===== config.mk =====
export PLATFORM = ihp-sg13g2
export DESIGN_NAME = exec_sequencer_flat
export DESIGN_NICKNAME = d
export VERILOG_FILES = /design/src/rtl/exec_sequencer_pkg.sv /design/src/rtl/exec_sequencer_if.sv /design/src/rtl/exec_sequencer_edge_sync.sv /design/src/rtl/exec_sequencer.sv /design/src/flat_wrapper.sv
export SDC_FILE = /design/constraint.sdc
export NUM_CORES = 1
export LEC_CHECK = 0
export BUFFER_PORTS_ARGS = -buffer_cell sg13g2_buf_2
export CORE_MARGIN = 35
export CORE_UTILIZATION = 54
export CTS_CLUSTER_SIZE = 8
export DETAILED_ROUTE_END_ITERATION = 7
export GPL_ROUTABILITY_DRIVEN = 0
export GPL_TIMING_DRIVEN = 0
export PLACE_DENSITY = 0.93
export SETUP_SLACK_MARGIN = 0.5
export SYNTH_ARGS = -nofsm -noshare
export SYNTH_HDL_FRONTEND = slang
export SYNTH_HIERARCHICAL = 1
export SYNTH_SLANG_ARGS = --single-unit

===== constraint.sdc =====
create_clock -name clock -period 1.72 [get_ports clock]
set_input_delay 0.172 -clock clock [delete_from_list [all_inputs] [get_ports clock]]
set_output_delay 0.172 -clock clock [all_outputs]
set_load 0.01 [all_outputs]

===== src/rtl/exec_sequencer_pkg.sv =====
// Shared definitions for the execution sequencer: FSM state codes, the opcodes it
// reacts to directly, and default timing parameters.
package exec_sequencer_pkg;

    typedef enum logic [1:0] {
        RUN     = 2'd0,
        MD_WAIT = 2'd1,
        IN_WAIT = 2'd2,
        HALTED  = 2'd3
    } seq_state_t;

    localparam logic [5:0] OP_IN   = 6'b011000;
    localparam logic [5:0] OP_HALT = 6'b011011;

    localparam int unsigned DEFAULT_MD_TIMEOUT  = 64;
    localparam int unsigned DEFAULT_SYNC_STAGES = 2;

    // The in opcode owns its own stall, so a Halt flag raised alongside it is not a halt.
    function automatic logic is_halt_op(input logic [5:0] op, input logic halt_flag);
        return (op == OP_HALT) || (halt_flag && (op != OP_IN));
    endfunction

endpackage


===== src/rtl/exec_sequencer_if.sv =====
// Connection bundle between the control decoder / mult-div unit / user switches
// and the execution sequencer that gates their write enables.
interface exec_sequencer_if;

    logic [5:0]  opcode;
    logic        Halt;
    logic        WriteR;
    logic        WriteM;
    logic        WriteO;
    logic        WriteLH;
    logic        md_done;
    logic        in_valid;
    logic        resume;

    logic        PcEn;
    logic        RegWrEn;
    logic        MemWrEn;
    logic        OutLoad;
    logic        LHWrite;
    logic        md_start;
    logic        InAck;
    logic [1:0]  state;
    logic        md_err;
    logic [31:0] retired;

    modport master (
        output opcode, Halt, WriteR, WriteM, WriteO, WriteLH, md_done, in_valid, resume,
        input  PcEn, RegWrEn, MemWrEn, OutLoad, LHWrite, md_start, InAck, state, md_err, retired
    );

    modport slave (
        input  opcode, Halt, WriteR, WriteM, WriteO, WriteLH, md_done, in_valid, resume,
        output PcEn, RegWrEn, MemWrEn, OutLoad, LHWrite, md_start, InAck, state, md_err, retired
    );

endinterface


===== src/rtl/exec_sequencer_edge_sync.sv =====
// Multi-flop synchronizer for an asynchronous level input followed by a registered
// rising-edge detector; rise is a single-cycle pulse SYNC_STAGES+1 clocks after the change.
module edge_sync #(
    parameter int unsigned SYNC_STAGES = 2
) (
    input  logic clock,
    input  logic reset,
    input  logic async_in,
    output logic rise
);

    logic [SYNC_STAGES-1:0] sync_q;
    logic                   last_q;
    logic                   synced;

    assign synced = sync_q[SYNC_STAGES-1];

    always_ff @(posedge clock or posedge reset) begin
        if (reset) begin
            sync_q <= '0;
            last_q <= 1'b0;
            rise   <= 1'b0;
        end else begin
            sync_q[0] <= async_in;
            for (int unsigned i = 1; i < SYNC_STAGES; i++) begin
                sync_q[i] <= sync_q[i-1];
            end
            last_q <= synced;
            rise   <= synced & ~last_q;
        end
    end

endmodule


===== src/rtl/exec_sequencer.sv =====
// Execution sequencer: gates decoder write enables and the PC update, stalling for
// the mult/div unit, user input and halt, and counts retired (PC-advancing) cycles.
module exec_sequencer
    import exec_sequencer_pkg::*;
#(
    parameter int unsigned MD_TIMEOUT  = DEFAULT_MD_TIMEOUT,
    parameter int unsigned SYNC_STAGES = DEFAULT_SYNC_STAGES
) (
    input  logic                    clock,
    input  logic                    reset,
    exec_sequencer_if.slave         bus
);

    localparam int unsigned TIMER_W = (MD_TIMEOUT > 1) ? $clog2(MD_TIMEOUT) : 1;
    localparam logic [TIMER_W-1:0] TIMER_LAST = TIMER_W'(MD_TIMEOUT - 1);

    seq_state_t         state_q;
    seq_state_t         state_d;
    logic [TIMER_W-1:0] timer_q;
    logic [TIMER_W-1:0] timer_d;
    logic               md_err_q;
    logic               err_set;
    logic [31:0]        retired_q;

    logic pc_en;
    logic reg_wr;
    logic mem_wr;
    logic out_load;
    logic lh_write;
    logic md_start;
    logic in_ack;

    logic in_rise;
    logic resume_rise;

    edge_sync #(.SYNC_STAGES(SYNC_STAGES)) u_in_sync (
        .clock    (clock),
        .reset    (reset),
        .async_in (bus.in_valid),
        .rise     (in_rise)
    );

    edge_sync #(.SYNC_STAGES(SYNC_STAGES)) u_resume_sync (
        .clock    (clock),
        .reset    (reset),
        .async_in (bus.resume),
        .rise     (resume_rise)
    );

    always_ff @(posedge clock or posedge reset) begin
        if (reset) begin
            state_q   <= RUN;
            timer_q   <= '0;
            md_err_q  <= 1'b0;
            retired_q <= '0;
        end else begin
            state_q  <= state_d;
            timer_q  <= timer_d;
            md_err_q <= md_err_q | err_set;
            if (pc_en) begin
                retired_q <= retired_q + 32'd1;
            end
        end
    end

    always_comb begin
        state_d  = state_q;
        timer_d  = timer_q;
        err_set  = 1'b0;
        pc_en    = 1'b0;
        reg_wr   = 1'b0;
        mem_wr   = 1'b0;
        out_load = 1'b0;
        lh_write = 1'b0;
        md_start = 1'b0;
        in_ack   = 1'b0;

        case (state_q)
            RUN: begin
                if (bus.opcode == OP_IN) begin
                    state_d = IN_WAIT;
                end else if (is_halt_op(bus.opcode, bus.Halt)) begin
                    state_d = HALTED;
                end else if (bus.WriteLH) begin
                    md_start = 1'b1;
                    timer_d  = '0;
                    state_d  = MD_WAIT;
                end else begin
                    pc_en    = 1'b1;
                    reg_wr   = bus.WriteR;
                    mem_wr   = bus.WriteM;
                    out_load = bus.WriteO;
                end
            end
            // A done pulse on the last permitted cycle still completes the operation.
            MD_WAIT: begin
                if (bus.md_done) begin
                    lh_write = 1'b1;
                    pc_en    = 1'b1;
                    state_d  = RUN;
                end else if (timer_q == TIMER_LAST) begin
                    err_set = 1'b1;
                    state_d = HALTED;
                end else begin
                    timer_d = timer_q + TIMER_W'(1);
                end
            end
            IN_WAIT: begin
                if (in_rise) begin
                    reg_wr  = 1'b1;
                    in_ack  = 1'b1;
                    pc_en   = 1'b1;
                    state_d = RUN;
                end
            end
            HALTED: begin
                if (resume_rise) begin
                    pc_en   = 1'b1;
                    state_d = RUN;
                end
            end
            default: state_d = RUN;
        endcase

        // Reset is asynchronous, so the combinational enables are silenced directly.
        if (reset) begin
            pc_en    = 1'b0;
            reg_wr   = 1'b0;
            mem_wr   = 1'b0;
            out_load = 1'b0;
            lh_write = 1'b0;
            md_start = 1'b0;
            in_ack   = 1'b0;
            err_set  = 1'b0;
        end
    end

    assign bus.PcEn     = pc_en;
    assign bus.RegWrEn  = reg_wr;
    assign bus.MemWrEn  = mem_wr;
    assign bus.OutLoad  = out_load;
    assign bus.LHWrite  = lh_write;
    assign bus.md_start = md_start;
    assign bus.InAck    = in_ack;
    assign bus.state    = state_q;
    assign bus.md_err   = md_err_q;
    assign bus.retired  = retired_q;

endmodule


===== src/flat_wrapper.sv =====
// flat-port wrapper written by rule: the top's interface ports become plain ports
module exec_sequencer_flat import exec_sequencer_pkg::*;
#(
    parameter int unsigned MD_TIMEOUT  = DEFAULT_MD_TIMEOUT,
    parameter int unsigned SYNC_STAGES = DEFAULT_SYNC_STAGES
)
  (clock, reset, bus_opcode, bus_Halt, bus_WriteR, bus_WriteM, bus_WriteO, bus_WriteLH, bus_md_done, bus_in_valid, bus_resume, bus_PcEn, bus_RegWrEn, bus_MemWrEn, bus_OutLoad, bus_LHWrite, bus_md_start, bus_InAck, bus_state, bus_md_err, bus_retired);
  exec_sequencer_if bus_i ();
  input  logic clock;
  input  logic reset;
  input wire logic [$bits(bus_i.opcode)-1:0] bus_opcode;
  input wire logic [$bits(bus_i.Halt)-1:0] bus_Halt;
  input wire logic [$bits(bus_i.WriteR)-1:0] bus_WriteR;
  input wire logic [$bits(bus_i.WriteM)-1:0] bus_WriteM;
  input wire logic [$bits(bus_i.WriteO)-1:0] bus_WriteO;
  input wire logic [$bits(bus_i.WriteLH)-1:0] bus_WriteLH;
  input wire logic [$bits(bus_i.md_done)-1:0] bus_md_done;
  input wire logic [$bits(bus_i.in_valid)-1:0] bus_in_valid;
  input wire logic [$bits(bus_i.resume)-1:0] bus_resume;
  output wire logic [$bits(bus_i.PcEn)-1:0] bus_PcEn;
  output wire logic [$bits(bus_i.RegWrEn)-1:0] bus_RegWrEn;
  output wire logic [$bits(bus_i.MemWrEn)-1:0] bus_MemWrEn;
  output wire logic [$bits(bus_i.OutLoad)-1:0] bus_OutLoad;
  output wire logic [$bits(bus_i.LHWrite)-1:0] bus_LHWrite;
  output wire logic [$bits(bus_i.md_start)-1:0] bus_md_start;
  output wire logic [$bits(bus_i.InAck)-1:0] bus_InAck;
  output wire logic [$bits(bus_i.state)-1:0] bus_state;
  output wire logic [$bits(bus_i.md_err)-1:0] bus_md_err;
  output wire logic [$bits(bus_i.retired)-1:0] bus_retired;
  assign bus_i.opcode = bus_opcode;
  assign bus_i.Halt = bus_Halt;
  assign bus_i.WriteR = bus_WriteR;
  assign bus_i.WriteM = bus_WriteM;
  assign bus_i.WriteO = bus_WriteO;
  assign bus_i.WriteLH = bus_WriteLH;
  assign bus_i.md_done = bus_md_done;
  assign bus_i.in_valid = bus_in_valid;
  assign bus_i.resume = bus_resume;
  assign bus_PcEn = bus_i.PcEn;
  assign bus_RegWrEn = bus_i.RegWrEn;
  assign bus_MemWrEn = bus_i.MemWrEn;
  assign bus_OutLoad = bus_i.OutLoad;
  assign bus_LHWrite = bus_i.LHWrite;
  assign bus_md_start = bus_i.md_start;
  assign bus_InAck = bus_i.InAck;
  assign bus_state = bus_i.state;
  assign bus_md_err = bus_i.md_err;
  assign bus_retired = bus_i.retired;
  exec_sequencer #(.MD_TIMEOUT(MD_TIMEOUT), .SYNC_STAGES(SYNC_STAGES)) u_core (.clock(clock), .reset(reset), .bus(bus_i));
endmodule

---- Yosys cells after proc, flatten, opt, wreduce, memory -nomap -nowiden ----
Index checks and enable logic that the tools add are counted.
word-level totals
  register bits ........................... 49
  bits in latches ......................... 0
  bits in writable memories ............... 0
  memory bits (read-only) ................. 0
  bits of input ports ..................... 16
  logic and storage cells ................. 89
  memories ................................ 0
cells by class
  add/sub/neg operators ................... 2
  multipliers ............................. 0
  divide/modulo/power cells ............... 0
  $lt $le $gt $ge ......................... 0
  eq/ne operators ......................... 16
  shift operators ......................... 0
  mux-type cells .......................... 50
  bitwise logic cells ..................... 5
  reduce and logical (&&, ||, !) cells .... 6
operators by type and width
  cell                     number
  $mux W1                  34
  $add A32 B1 Y32 const B  1
  $mux W6                  5
  $mux W2                  7
  $ne A2 B2 Y1 const B     7
  $eq A6 B5 Y1 const B     2
  $pmux W6 S2              1
  $pmux W2 S4              1
  $add A6 B1 Y6 const B    1
  $eq A6 B6 Y1 const B     1
  $ne A6 B5 Y1 const B     1
  $reduce_and A6 Y1        1
  $eq A2 B2 Y1 const B     2
  $ne A4 B2 Y1 const B     1
  $pmux W1 S4              1
  $reduce_and A4 Y1        1
  $ne A3 B2 Y1 const B     1
  $and A1 B1 Y1            2
  $eq A2 B1 Y1 const B     1
  $logic_not A2 Y1         1
  $not A1 Y1               2
  $pmux W1 S2              1
  $reduce_bool A2 Y1       1
  $logic_and A1 B1 Y1      1
  other kinds (2)          2

---- Logic depth before layout (Yosys ltp) ----
Gate-level depths: netlist of the first run.
  depth after elaboration ................. 7
  mapped depth ............................ 9
  mapped depth without buffers ............ 7

---- Cells and area by module ----
Netlist of the first run, hierarchy kept.
modules (own cells, without submodules)
  module          times used  cells an instance  area each (µm²)  sequential area each (µm²)
  exec_sequencer  1           199                3717.6           2008.5
  edge_sync       2           6                  214.1            196.0

---- Worst setup path after synthesis of the first run ----
No wires, ideal clock.
  path type ............................... register -> register
  from .................................... register u_core.state_q[1] (netlist: u_core/bus.state[1])
  to ...................................... register u_core.retired_q[9] (netlist: u_core/bus.retired[9])
  arrival time ............................ 1.248 ns
  required time ........................... 1.594 ns
  setup slack ............................. 0.346 ns
  stages on the path, launching flop included .. 10
  cells stage by stage .................... dfrbpq_1 > buf_8 > mux2_1 > a221oi_1 > inv_2 > and2_1 > buf_4 > buf_8 > nand3_1 > xnor2_1
between the ends
  cells in the longest elaborated chain, start to end .. 3
  elaborated cells on any way between the ends .. 6
ends and longest elaborated chain
  element                               RTL line               RTL
  start: declaration                    exec_sequencer.sv:17   seq_state_t state_q;
  start signal: assignment              exec_sequencer.sv:57   state_q <= state_d;
  $eq A2 B2 Y1 (tied with other cells)  exec_sequencer.sv:78   case (state_q)
  $pmux W1 S4 (*)                       exec_sequencer.sv:78
  $mux W1 (*)                           exec_sequencer.sv:126  if (reset) begin
  named net bus_PcEn                    flat_wrapper.sv:20     output wire logic [$bits(bus_i.PcEn)-1:0] bus_PcEn;
  end signal: assignment                exec_sequencer.sv:61   retired_q <= retired_q + 32'd1;
  end: declaration                      exec_sequencer.sv:23   logic [31:0] retired_q;
Mark *: on every way through the listed nets, which the timed path passes. The rest lies on a longest branch.
A chain may end at the register's enable or synchronous reset.

---- Worst setup path after layout of the first run ----
  from .................................... register u_core.state_q[1] (netlist: u_core/bus.state[1])
  to ...................................... register u_core.retired_q[23] (netlist: u_core/bus.retired[23])
between the ends
  cells in the longest elaborated chain, start to end .. 3
  elaborated cells on any way between the ends .. 6
ends and longest elaborated chain
  element                               RTL line
  $eq A2 B2 Y1 (tied with other cells)  exec_sequencer.sv:78
  $pmux W1 S4 (*)                       exec_sequencer.sv:78
  $mux W1 (*)                           exec_sequencer.sv:126
Every way passes the cells marked *; elsewhere a longest branch is shown, timed or not.

==> impl_metrics.py, run 1 <==
metrics = {
    "worst_setup_path": {
        "worst_setup_path_end_kind": "register",
        "crit_path_start_kind": "register",
        "path_class": "register to register",
        "cp.required_ns": 1.83,
        "cp_max_fo": 8,
        "arrival_ns": 1.59,
    },
    "route": {
        "wl_um": 10480,
        "dr.pass1.iters": 4,
        "maxUsedRoutingLayer": "Metal4",
        "wl_per_cell_um": 31.84,
        "avgViaCountPerCell": 6.319,
        "wl_metal4_um": 783,
        "route.metal3.wl_um": 3702,
        "wl_metal2_um": 5991,
        "drt-initial-drc-count": 191,
        "vias": 2079,
        "antenna_left": 0,
        "drc": 0,
    },
    "timing": {
        "fin_setup_tns_ns": 0,
        "period_share": 0.8606,
        "worst_pin_slew_ns": 0.3064,
        "whs_ns": 0.1976,
        "fin_worst_skew_ns": 0.009293,
        "drv_slew": 0,
        "rsz0062_at_grt": "true",
        "hold_viol": 0,
        "fanout_violations": 0,
        "layout_min_cycle_time_ns": 1.480,
        "setup_viol": 0,
        "max_freq_mhz": 675.6,
        "fin_ws_ns": 0.2398,
        "slew_headroom": 0.8778,
    },
    "die": {
        "initial_core_util": 0.5707,
        "die_y_um": 157.6,
        "num_io_pins": 58,
        "core_area_um2": 7265,
        "row_count": 22,
        "dieArea_um2": 24840,
        "die_w_um": 157.6,
        "taps": 0,
    },
    "clocking": {
        "cts.path.max_buffers": 2,
        "worstSkewPairLatency_ns": 0.24,
        "clock_sinks": 49,
        "cts_tree": "done",
        "root_buffer": "buf_4",
        "clk_pin_slew_ns": 0.05,
        "htree_levels": 3,
        "cts_buffers": 9,
    },
    "cells_and_area": {
        "drive_gt1_frac": 0.3830,
        "n_antenna_cell": 0,
        "finalNetCount": 340,
        "final_area_um2": 5637,
        "post-route-util": 0.7760,
        "seq_area_um2": 2417,
        "multiInputGateArea_um2": 1673,
        "area_growth_pct": 35.97,
        "fill_cells": 260,
    },
    "synth": {
        "synth_area_um2": 4146,
        "synthesis.nets": 227,
        "synth_cell_types": 31,
        "yosysTopAreaCell": "dfrbpq_1",
        "synth_seq_area_share": 0.5790,
        "synth_area_leaders": "dfrbpq_1, xnor2_1, nand4_1",
        "yosys_warnings": 6,
        "ys_ff_latch": 49,
        "synth_top_area_frac": 0.5790,
        "synth_ff_type": "dfrbpq_1",
        "syn_inst": 211,
        "synth_area_per_cell_um2": 19.65,
    },
    "placement": {
        "placed_cell_area_um2": 4806,
        "pre_cts_slack_ns": -0.09929,
        "dp_hpwl_um": 6604,
        "io_buffers": 57,
    },
    "run": {
        "drv_cap": 0,
    },
    "grt": {
        "grtUsageTotal": 0.05097,
        "antenna_found_initial": 0,
        "grt-ovfl-total": 0,
        "grt_pass1_vias": 1875,
        "grt_max_degree": 9,
        "grt_pass1_wl_um": 13780,
    },
    "run_status": {
        "outcome": "complete, no violations",
    },
    "power": {
        "powerDensity_nw_per_um2": 545.2,
        "p_leak_nw": 156.5,
        "ir_drop_uv": 5058,
    },
    "min_path": {
        "holdCritPathClass": "register to register",
    },
}
final cells by class:
cell class,instances,area share
plain buffers,7,0.02897
flip-flops and latches,49,0.4287
clock inverters,7,0.006759
clock buffers,9,0.02317
multi-input cells,143,0.2967
inverters,12,0.01320
repair buffers,102,0.2024
path summary, 6_finish.rpt:
kind	endpoint	from	slack, ns	cells past startpoint
worst max-delay path	u_core/bus.retired[23]	u_core/bus.state[1]	0.24	12
worst min-delay path	u_core/u_in_sync/sync_q[1]	u_core/u_in_sync/sync_q[0]	0.20	0
worst max register to register	u_core/bus.retired[23]	u_core/bus.state[1]	0.24	12
worst min register to register	u_core/u_in_sync/sync_q[1]	u_core/u_in_sync/sync_q[0]	0.20	0
max in group asynchronous	u_core/bus.retired[29]	reset	0.93	5
min in group asynchronous	u_core/u_resume_sync/sync_q[1]	reset	0.28	2
flip-flops by register name, indices dropped and copies added, names as in the netlist:
| name | cells |
|---|---|
| u_core/u_in_sync/last_q | 1 |
| u_core/u_resume_sync/sync_q | 2 |
| u_core/u_resume_sync/last_q | 1 |
| u_core/timer_q | 6 |
| u_core/u_in_sync/rise | 1 |
| u_core/bus.retired | 32 |
| u_core/u_resume_sync/rise | 1 |
| u_core/bus.md_err | 1 |
| u_core/bus.state | 2 |
| u_core/u_in_sync/sync_q | 2 |
cell usage after synthesis, types with 4 or more instances:
| library cell | n |
|---|---|
| dfrbpq_1 | 49 |
| nand2_1 | 13 |
| and2_1 | 10 |
| nor3_1 | 6 |
| a21oi_1 | 4 |
| inv_1 | 11 |
| nand4_1 | 11 |
| xor2_1 | 7 |
| and3_1 | 5 |
| o21ai_1 | 6 |
| nor2_1 | 13 |
| xnor2_1 | 26 |
| nand3_1 | 11 |
| nand2b_1 | 5 |
logic make-up (layout without fill, tap and decap cells):
logic type / after synthesis / after routing / share of synthesized area
buffers and inverters: 19 / 137 / 0.04070
AOI/OAI and AO/OA: 16 / 16 / 0.03981
DFF: 49 / 49 / 0.5790
xor gates and xnor gates: 33 / 33 / 0.1155
muxes: 3 / 3 / 0.01313
and+or+nand+nor: 91 / 91 / 0.2118
power by group:
| part | internal (mW) | switching, mW |
|---|---|---|
| sequential | 1.71 | 0.0929 |
| combinational | 0.461 | 0.354 |
| clock | 0.205 | 0.253 |
| total | 2.37 | 0.700 |
stage by stage:
step,instances,total power [mW]
2_1_floorplan,211,2.075
3_3_place_gp,268,2.225
3_5_place_dp,279,2.258
4_1_cts,321,2.887
5_1_grt,329,3.166
6_report,329,3.074
placed cells by master, fill, tap and decap left out, types with 3 or more instances in the layout:
cell type / instances
buf_2: 65
dfrbpq_1: 40
xnor2_1: 26
buf_1: 25
inv_1: 16
buf_8: 11
nand3_1: 11
nand4_1: 11
buf_4: 10
and2_1: 10
dfrbpq_2: 9
nand2_1: 7
nor2_2: 7
xor2_1: 7
nor2_1: 6
nand2_2: 6
o21ai_1: 6
and3_1: 5
buf_16: 5
nor4_2: 4
nand2b_1: 4
a21oi_1: 4
nor2b_1: 3
or2_1: 3
mux2_1: 3
nor3_2: 3
a21o_1: 3
nor3_1: 3
critical path, cell delays in order (launching register included):
cell and delay (ns):
dfrbpq_2 0.20, buf_8 0.08, buf_16 0.07, nor4_2 0.16
a221oi_1 0.12, buf_2 0.13, inv_4 0.03, and2_1 0.10
buf_8 0.09, buf_16 0.07, buf_16 0.07, nand3_1 0.11
xnor2_1 0.13
layer usage:
layer,track usage,up-vias
Metal3,0.06394,114
Metal5,0,-
Metal2,0.1489,980
Metal1,-,985
Metal4,0.0005433,0
what timing repair did:
action / 4_1_cts / 5_1_grt
hold buffers: 0 / 2
hold endpoints to repair: 0 / 2
gates resized for setup: 31 / 22
endpoints found under the setup margin: 43 / 42
pin swaps: 13 / 19
setup buffers: 26 / 6
Note: power is estimated with default switching activity, not from simulation.
==> run 2: changes to the inputs <==
- CORE_ASPECT_RATIO: default -> 1.5
- SETUP_SLACK_MARGIN: 0.5 -> 0.05
==> run 2 against run 1 <==
  * Critical path depth stayed put
  * Global-route usage fell by 0.47 points
  * Total power fell by 13%
  * Clock power is 2% lower
  * First-iteration DRC count shrank 48%
  * Combinational power shrank 46%
  * Count of clock-buffer cells in the layout is the same
  * Hold slack worse by 0.17 ns
  * Design area fell by 12%
  * Largest power group unchanged
==> impl_metrics.py, run 2 (synthesis results as in run 1) <==
metrics = {
    "power": {
        "p_leak_nw": 180.1,
        "p_clk_frac": 0.168,
        "p_sw_uw": 557.6,
        "powerDensity_nw_per_um2": 539.5,
        "p_sw_frac": 0.2078,
        "ir_drop_uv": 9861,
        "fin_total_pwr_mw": 2.683,
        "power_frac_seq": 0.666,
        "p_comb_frac": 0.166,
        "p_int_mw": 2.125,
    },
    "timing": {
        "slew_headroom": 0.8962,
        "fanout_violations": 0,
        "whs_ns": 0.02629,
        "worst_pin_slew_ns": 0.2603,
        "fin_setup_tns_ns": 0,
        "period_share": 0.9277,
        "hold_viol": 0,
        "max_freq_mhz": 626.7,
        "fin_worst_skew_ns": 0.005572,
        "setup_viol": 0,
        "drv_slew": 0,
        "layout_min_cycle_time_ns": 1.596,
        "rsz0062_at_grt": "true",
        "fin_ws_ns": 0.1243,
    },
    "grt": {
        "grt_max_degree": 9,
        "grt-ovfl-total": 0,
        "grtUsageTotal": 0.04624,
        "grt_pass1_wl_um": 12580,
        "antenna_found_initial": 0,
        "grt_pass1_vias": 1734,
    },
    "die": {
        "dieArea_um2": 25100,
        "row_count": 27,
        "die_w_um": 141.5,
        "initial_core_util": 0.5718,
        "core_area_um2": 7250,
        "num_io_pins": 58,
        "taps": 0,
        "die_y_um": 177.3,
    },
    "cells_and_area": {
        "area_growth_pct": 19.96,
        "mostFrequentLayoutCells": "buf_2, dfrbpq_1, xnor2_1",
        "largest_reg_flops": 32,
        "n_antenna_cell": 0,
        "finalNetCount": 310,
        "layout_commonest_cell": "buf_2",
        "drive_gt1_frac": 0.2742,
    },
    "clocking": {
        "htree_levels": 3,
        "cts_buffers": 9,
        "root_buffer": "buf_4",
        "worstSkewPairLatency_ns": 0.23,
        "clk_pin_slew_ns": 0.05,
        "cts_tree": "done",
        "cts.path.max_buffers": 2,
        "clock_sinks": 49,
    },
    "worst_setup_path": {
        "reg2reg_to": "u_core/bus.retired[22]",
        "path_class": "register to register",
        "cp_max_fo": 8,
        "r2r_start": "u_core/bus.state[1]",
        "worst_setup_path_end_kind": "register",
        "r2r_slack_ns": 0.12,
        "arrival_ns": 1.71,
        "crit_path_start_kind": "register",
        "cp.required_ns": 1.84,
        "rr_worst_depth": 12,
    },
    "route": {
        "avgViaCountPerCell": 5.876,
        "wl_um": 8338,
        "dr.pass1.iters": 4,
        "drt-initial-drc-count": 100,
        "antenna_left": 0,
        "drc": 0,
        "wl_per_cell_um": 27.89,
        "vias": 1757,
    },
    "min_path": {
        "holdCritStartpoint": "bus_resume",
        "whs_endpoint": "u_core/u_resume_sync/sync_q[0]",
        "holdCritPathClass": "input pin to register",
        "worst_hold_path.num_cells": 1,
    },
    "placement": {
        "io_buffers": 57,
        "pre_cts_slack_ns": -0.1418,
        "dp_hpwl_um": 6717,
    },
    "run_status": {
        "outcome": "complete, no violations",
    },
    "run": {
        "drv_cap": 0,
    },
}
## run 2: changes by cell type in the layout (fill, tap and decap cells not counted), sizes merged
cell         delta
dlygate4sd3     -1
buf            -29
## run 2: metrics by stage
stage | cell area (µm²) | util | instances
2_1_floorplan | 4146 | - | 211
3_3_place_gp | 4663 | 0.6431 | 268
3_5_place_dp | 4736 | 0.6532 | 278
4_1_cts | 4922 | 0.6789 | 296
5_1_grt | 4973 | 0.6859 | 299
6_report | 4973 | 0.6859 | 299
## run 2: cell type report
type                       count  area (µm²)
multi-input combinational    143        1588
fill                         305        2277
clock inverter                 7       38.10
sequential                    49        2400
buffer                         7       101.6
clock buffer                   9       130.6
inverter                      12       67.13
timing repair buffer          72       647.7
## run 2: power by group through the flow
stage | Sequential [mW] | Clock, mW | Combinational [mW]
final | 1.79 | 0.451 | 0.444
after global routing | 1.80 | 0.501 | 0.484
after CTS | 1.79 | 0.464 | 0.435
after detailed placement | 1.81 | 0 | 0.427
after global placement | 1.80 | 0 | 0.401
after floorplan | 1.80 | 0 | 0.250
## run 2: how the worst max path moves through the flow
stage / start / endpoint / cells past startpoint
after CTS: u_core/bus.state[1] / u_core/bus.retired[23] / 12
after global routing: u_core/bus.state[0] / u_core/bus.retired[22] / 12
after global placement: reset / bus_LHWrite / 4
final: u_core/bus.state[1] / u_core/bus.retired[22] / 12
after floorplan: u_core/bus.state[1] / u_core/bus.retired[9] / 9
after detailed placement: u_core/bus.state[1] / u_core/bus.retired[9] / 11
## run 2: per-layer routing
layer | routed length (µm) | vias to the layer above | GRT usage
Metal1 | - | 925 | -
Metal2 | 4459 | 788 | 0.1159
Metal3 | 3705 | 44 | 0.07340
Metal4 | 173 | 0 | 0
Metal5 | 0 | - | 0
## run 2: what timing repair did
| action | in CTS | in global routing |
|---|---|---|
| resized for setup | 1 | 4 |
| pin swaps | 1 | 2 |
| hold endpoints to repair | 0 | 1 |
| cloned | 0 | 0 |
| endpoints found under the setup margin | 12 | 12 |
| setup buffers | 2 | 2 |
| hold buffers | 0 | 1 |
## run 2: critical path, cell delays in order (launching register included)
cell,delay (ns)
dfrbpq_1,0.21
buf_8,0.09
buf_2,0.11
nor4_2,0.15
a221oi_1,0.12
buf_2,0.12
inv_2,0.07
and2_1,0.10
buf_4,0.11
buf_8,0.08
buf_4,0.11
nand3_1,0.11
xnor2_1,0.11
==> run 3: changes to the inputs <==
- CORE_MARGIN: 35 -> 30
- SLEW_MARGIN: default -> 20
==> run 3 against run 2 <==
  * First-iteration DRC count increased by 54%
  * Sequential share of layout area decreased by 0.18 points
  * Via count increased by 1.3%
  * Cell count increased by 0.67%
  * Highest routed layer unchanged
==> impl_metrics.py, run 3 (synthesis results as in run 1) <==
metrics = {
    "timing": {
        "slew_headroom": 0.8850,
        "fanout_violations": 0,
        "fin_worst_skew_ns": 0.005315,
        "period_share": 0.9106,
        "worst_pin_slew_ns": 0.2884,
        "whs_ns": 0.1991,
        "drv_slew": 0,
        "hold_viol": 0,
        "rsz0062_at_grt": "false",
        "max_freq_mhz": 638.5,
        "setup_viol": 0,
        "layout_min_cycle_time_ns": 1.566,
    },
    "worst_setup_path": {
        "path_class": "register to register",
        "arrival_ns": 1.67,
        "cp_common_cell": "buf_2",
        "cp_max_fo": 8,
        "cp.required_ns": 1.82,
        "rr_worst_depth": 12,
        "crit_chain": "buf_8, buf_2, mux2_1, a221oi_1, buf_2, inv_2, and2_1, buf_4, buf_8, buf_2, nand3_1, xnor2_1",
        "crit_path_start_kind": "register",
        "cp_slowest_stage_delay_ns": 0.23,
        "worst_setup_path_end_kind": "register",
        "slowest_stage": "dfrbpq_1",
    },
    "cells_and_area": {
        "mostFrequentLayoutCells": "buf_2, dfrbpq_1, xnor2_1",
        "seq_area_um2": 2400,
        "n_antenna_cell": 0,
        "finalNetCount": 312,
        "multiInputGateArea_um2": 1588,
        "largest_reg_flops": 32,
        "final_area_um2": 4991,
        "fill_cells": 338,
        "drive_gt1_frac": 0.2724,
        "layout_commonest_cell": "buf_2",
        "stdcell_count": 301,
        "area_growth_pct": 20.39,
    },
    "clocking": {
        "cts.path.max_buffers": 2,
        "root_buffer": "buf_4",
        "clk_pin_slew_ns": 0.05,
        "cts_buffers": 9,
        "worstSkewPairLatency_ns": 0.23,
        "htree_levels": 3,
        "clock_sinks": 49,
        "cts_tree": "done",
    },
    "min_path": {
        "holdCritPathClass": "register to register",
        "worst_hold_path.num_cells": 0,
    },
    "placement": {
        "dp.cells": 278,
        "placed_cell_area_um2": 4736,
        "io_buffers": 57,
        "dp_hpwl_um": 6575,
    },
    "power": {
        "powerDensity_nw_per_um2": 538.1,
        "p_leak_nw": 191.9,
        "ir_drop_uv": 5954,
        "fin_total_pwr_mw": 2.686,
    },
    "die": {
        "die_w_um": 131.5,
        "num_io_pins": 58,
        "row_count": 28,
        "dieArea_um2": 22010,
        "core_area_um2": 7519,
        "initial_core_util": 0.5514,
        "taps": 0,
        "die_y_um": 167.3,
    },
    "grt": {
        "grt_pass1_vias": 1797,
        "grt-ovfl-total": 0,
        "grtUsageTotal": 0.05291,
        "antenna_found_initial": 0,
        "grt_max_degree": 9,
        "grt_pass1_wl_um": 12680,
    },
    "route": {
        "avgViaCountPerCell": 5.910,
        "dr.pass1.iters": 4,
        "antenna_left": 0,
        "drc": 0,
        "vias": 1779,
        "wl_per_cell_um": 27.25,
        "wl_um": 8202,
        "drt-initial-drc-count": 154,
    },
    "run": {
        "drv_cap": 0,
    },
    "run_status": {
        "outcome": "complete, no violations",
    },
}
## run 3: cell count changes in the layout (fill, tap and decap cells not counted)
cell	previous run	this run
buf_4	12	11
buf_1	11	12
dlygate4sd3_1	1	2
buf_2	62	63
## run 3: where the power goes
group,switching [mW],internal [mW]
sequential,0.0858,1.70
clock,0.248,0.205
combinational,0.225,0.219
total,0.559,2.13
## run 3: path summary, 6_finish.rpt
check / startpoint / end / slack, ns
min in group asynchronous: reset / u_core/u_resume_sync/rise / 0.27
min: u_core/u_in_sync/sync_q[0] / u_core/u_in_sync/sync_q[1] / 0.20
max reg2reg: u_core/bus.state[1] / u_core/bus.retired[19] / 0.15
min reg2reg: u_core/u_in_sync/sync_q[0] / u_core/u_in_sync/sync_q[1] / 0.20
max: u_core/bus.state[1] / u_core/bus.retired[19] / 0.15
max in group asynchronous: reset / u_core/bus.retired[13] / 0.98
## run 3: layout make-up
cell class,count,share of cell area
buffer,7,0.02036
clock buffer,9,0.02617
clock inverter,7,0.007634
inverter,12,0.01345
multi-input combinational,143,0.3181
sequential,49,0.4809
timing repair buffer,74,0.1334
## run 3: what timing repair did
item	4_1_cts	5_1_grt
hold endpoints to repair	0	2
resized for setup	1	3
setup buffers	2	3
setup endpoints to repair	11	10
pin swaps	1	1
hold buffers	0	2
## run 3: critical path: cells and delay by family, from the launching register on
kind | cells | cell delay (ns)
muxes | 1 | 0.18
and+or+nand+nor | 2 | 0.15
DFF | 1 | 0.23
buffers and inverters | 7 | 0.66
AOI/OAI and AO/OA | 1 | 0.14
xor gates and xnor gates | 1 | 0.09
## run 3: metrics by stage
step | TNS [ns] | utilization | worst slack (ns)
finish | 0 | 0.6639 | 0.1538
global route | 0 | 0.6639 | 0.05763
CTS | 0 | 0.6547 | 0.05918
detailed placement | -1.129 | 0.6298 | -0.1561
global placement | 0 | 0.6202 | 0.08064
floorplan | 0 | - | 0.3456
## run 3: routing by layer
| layer | wire length [µm] | GRT usage | part of all wire |
|---|---|---|---|
| Metal2 | 4522 | 0.1411 | 0.55 |
| Metal3 | 3513 | 0.07782 | 0.43 |
| Metal4 | 166 | 0 | 0.020 |
| Metal5 | 0 | 0 | 0 |
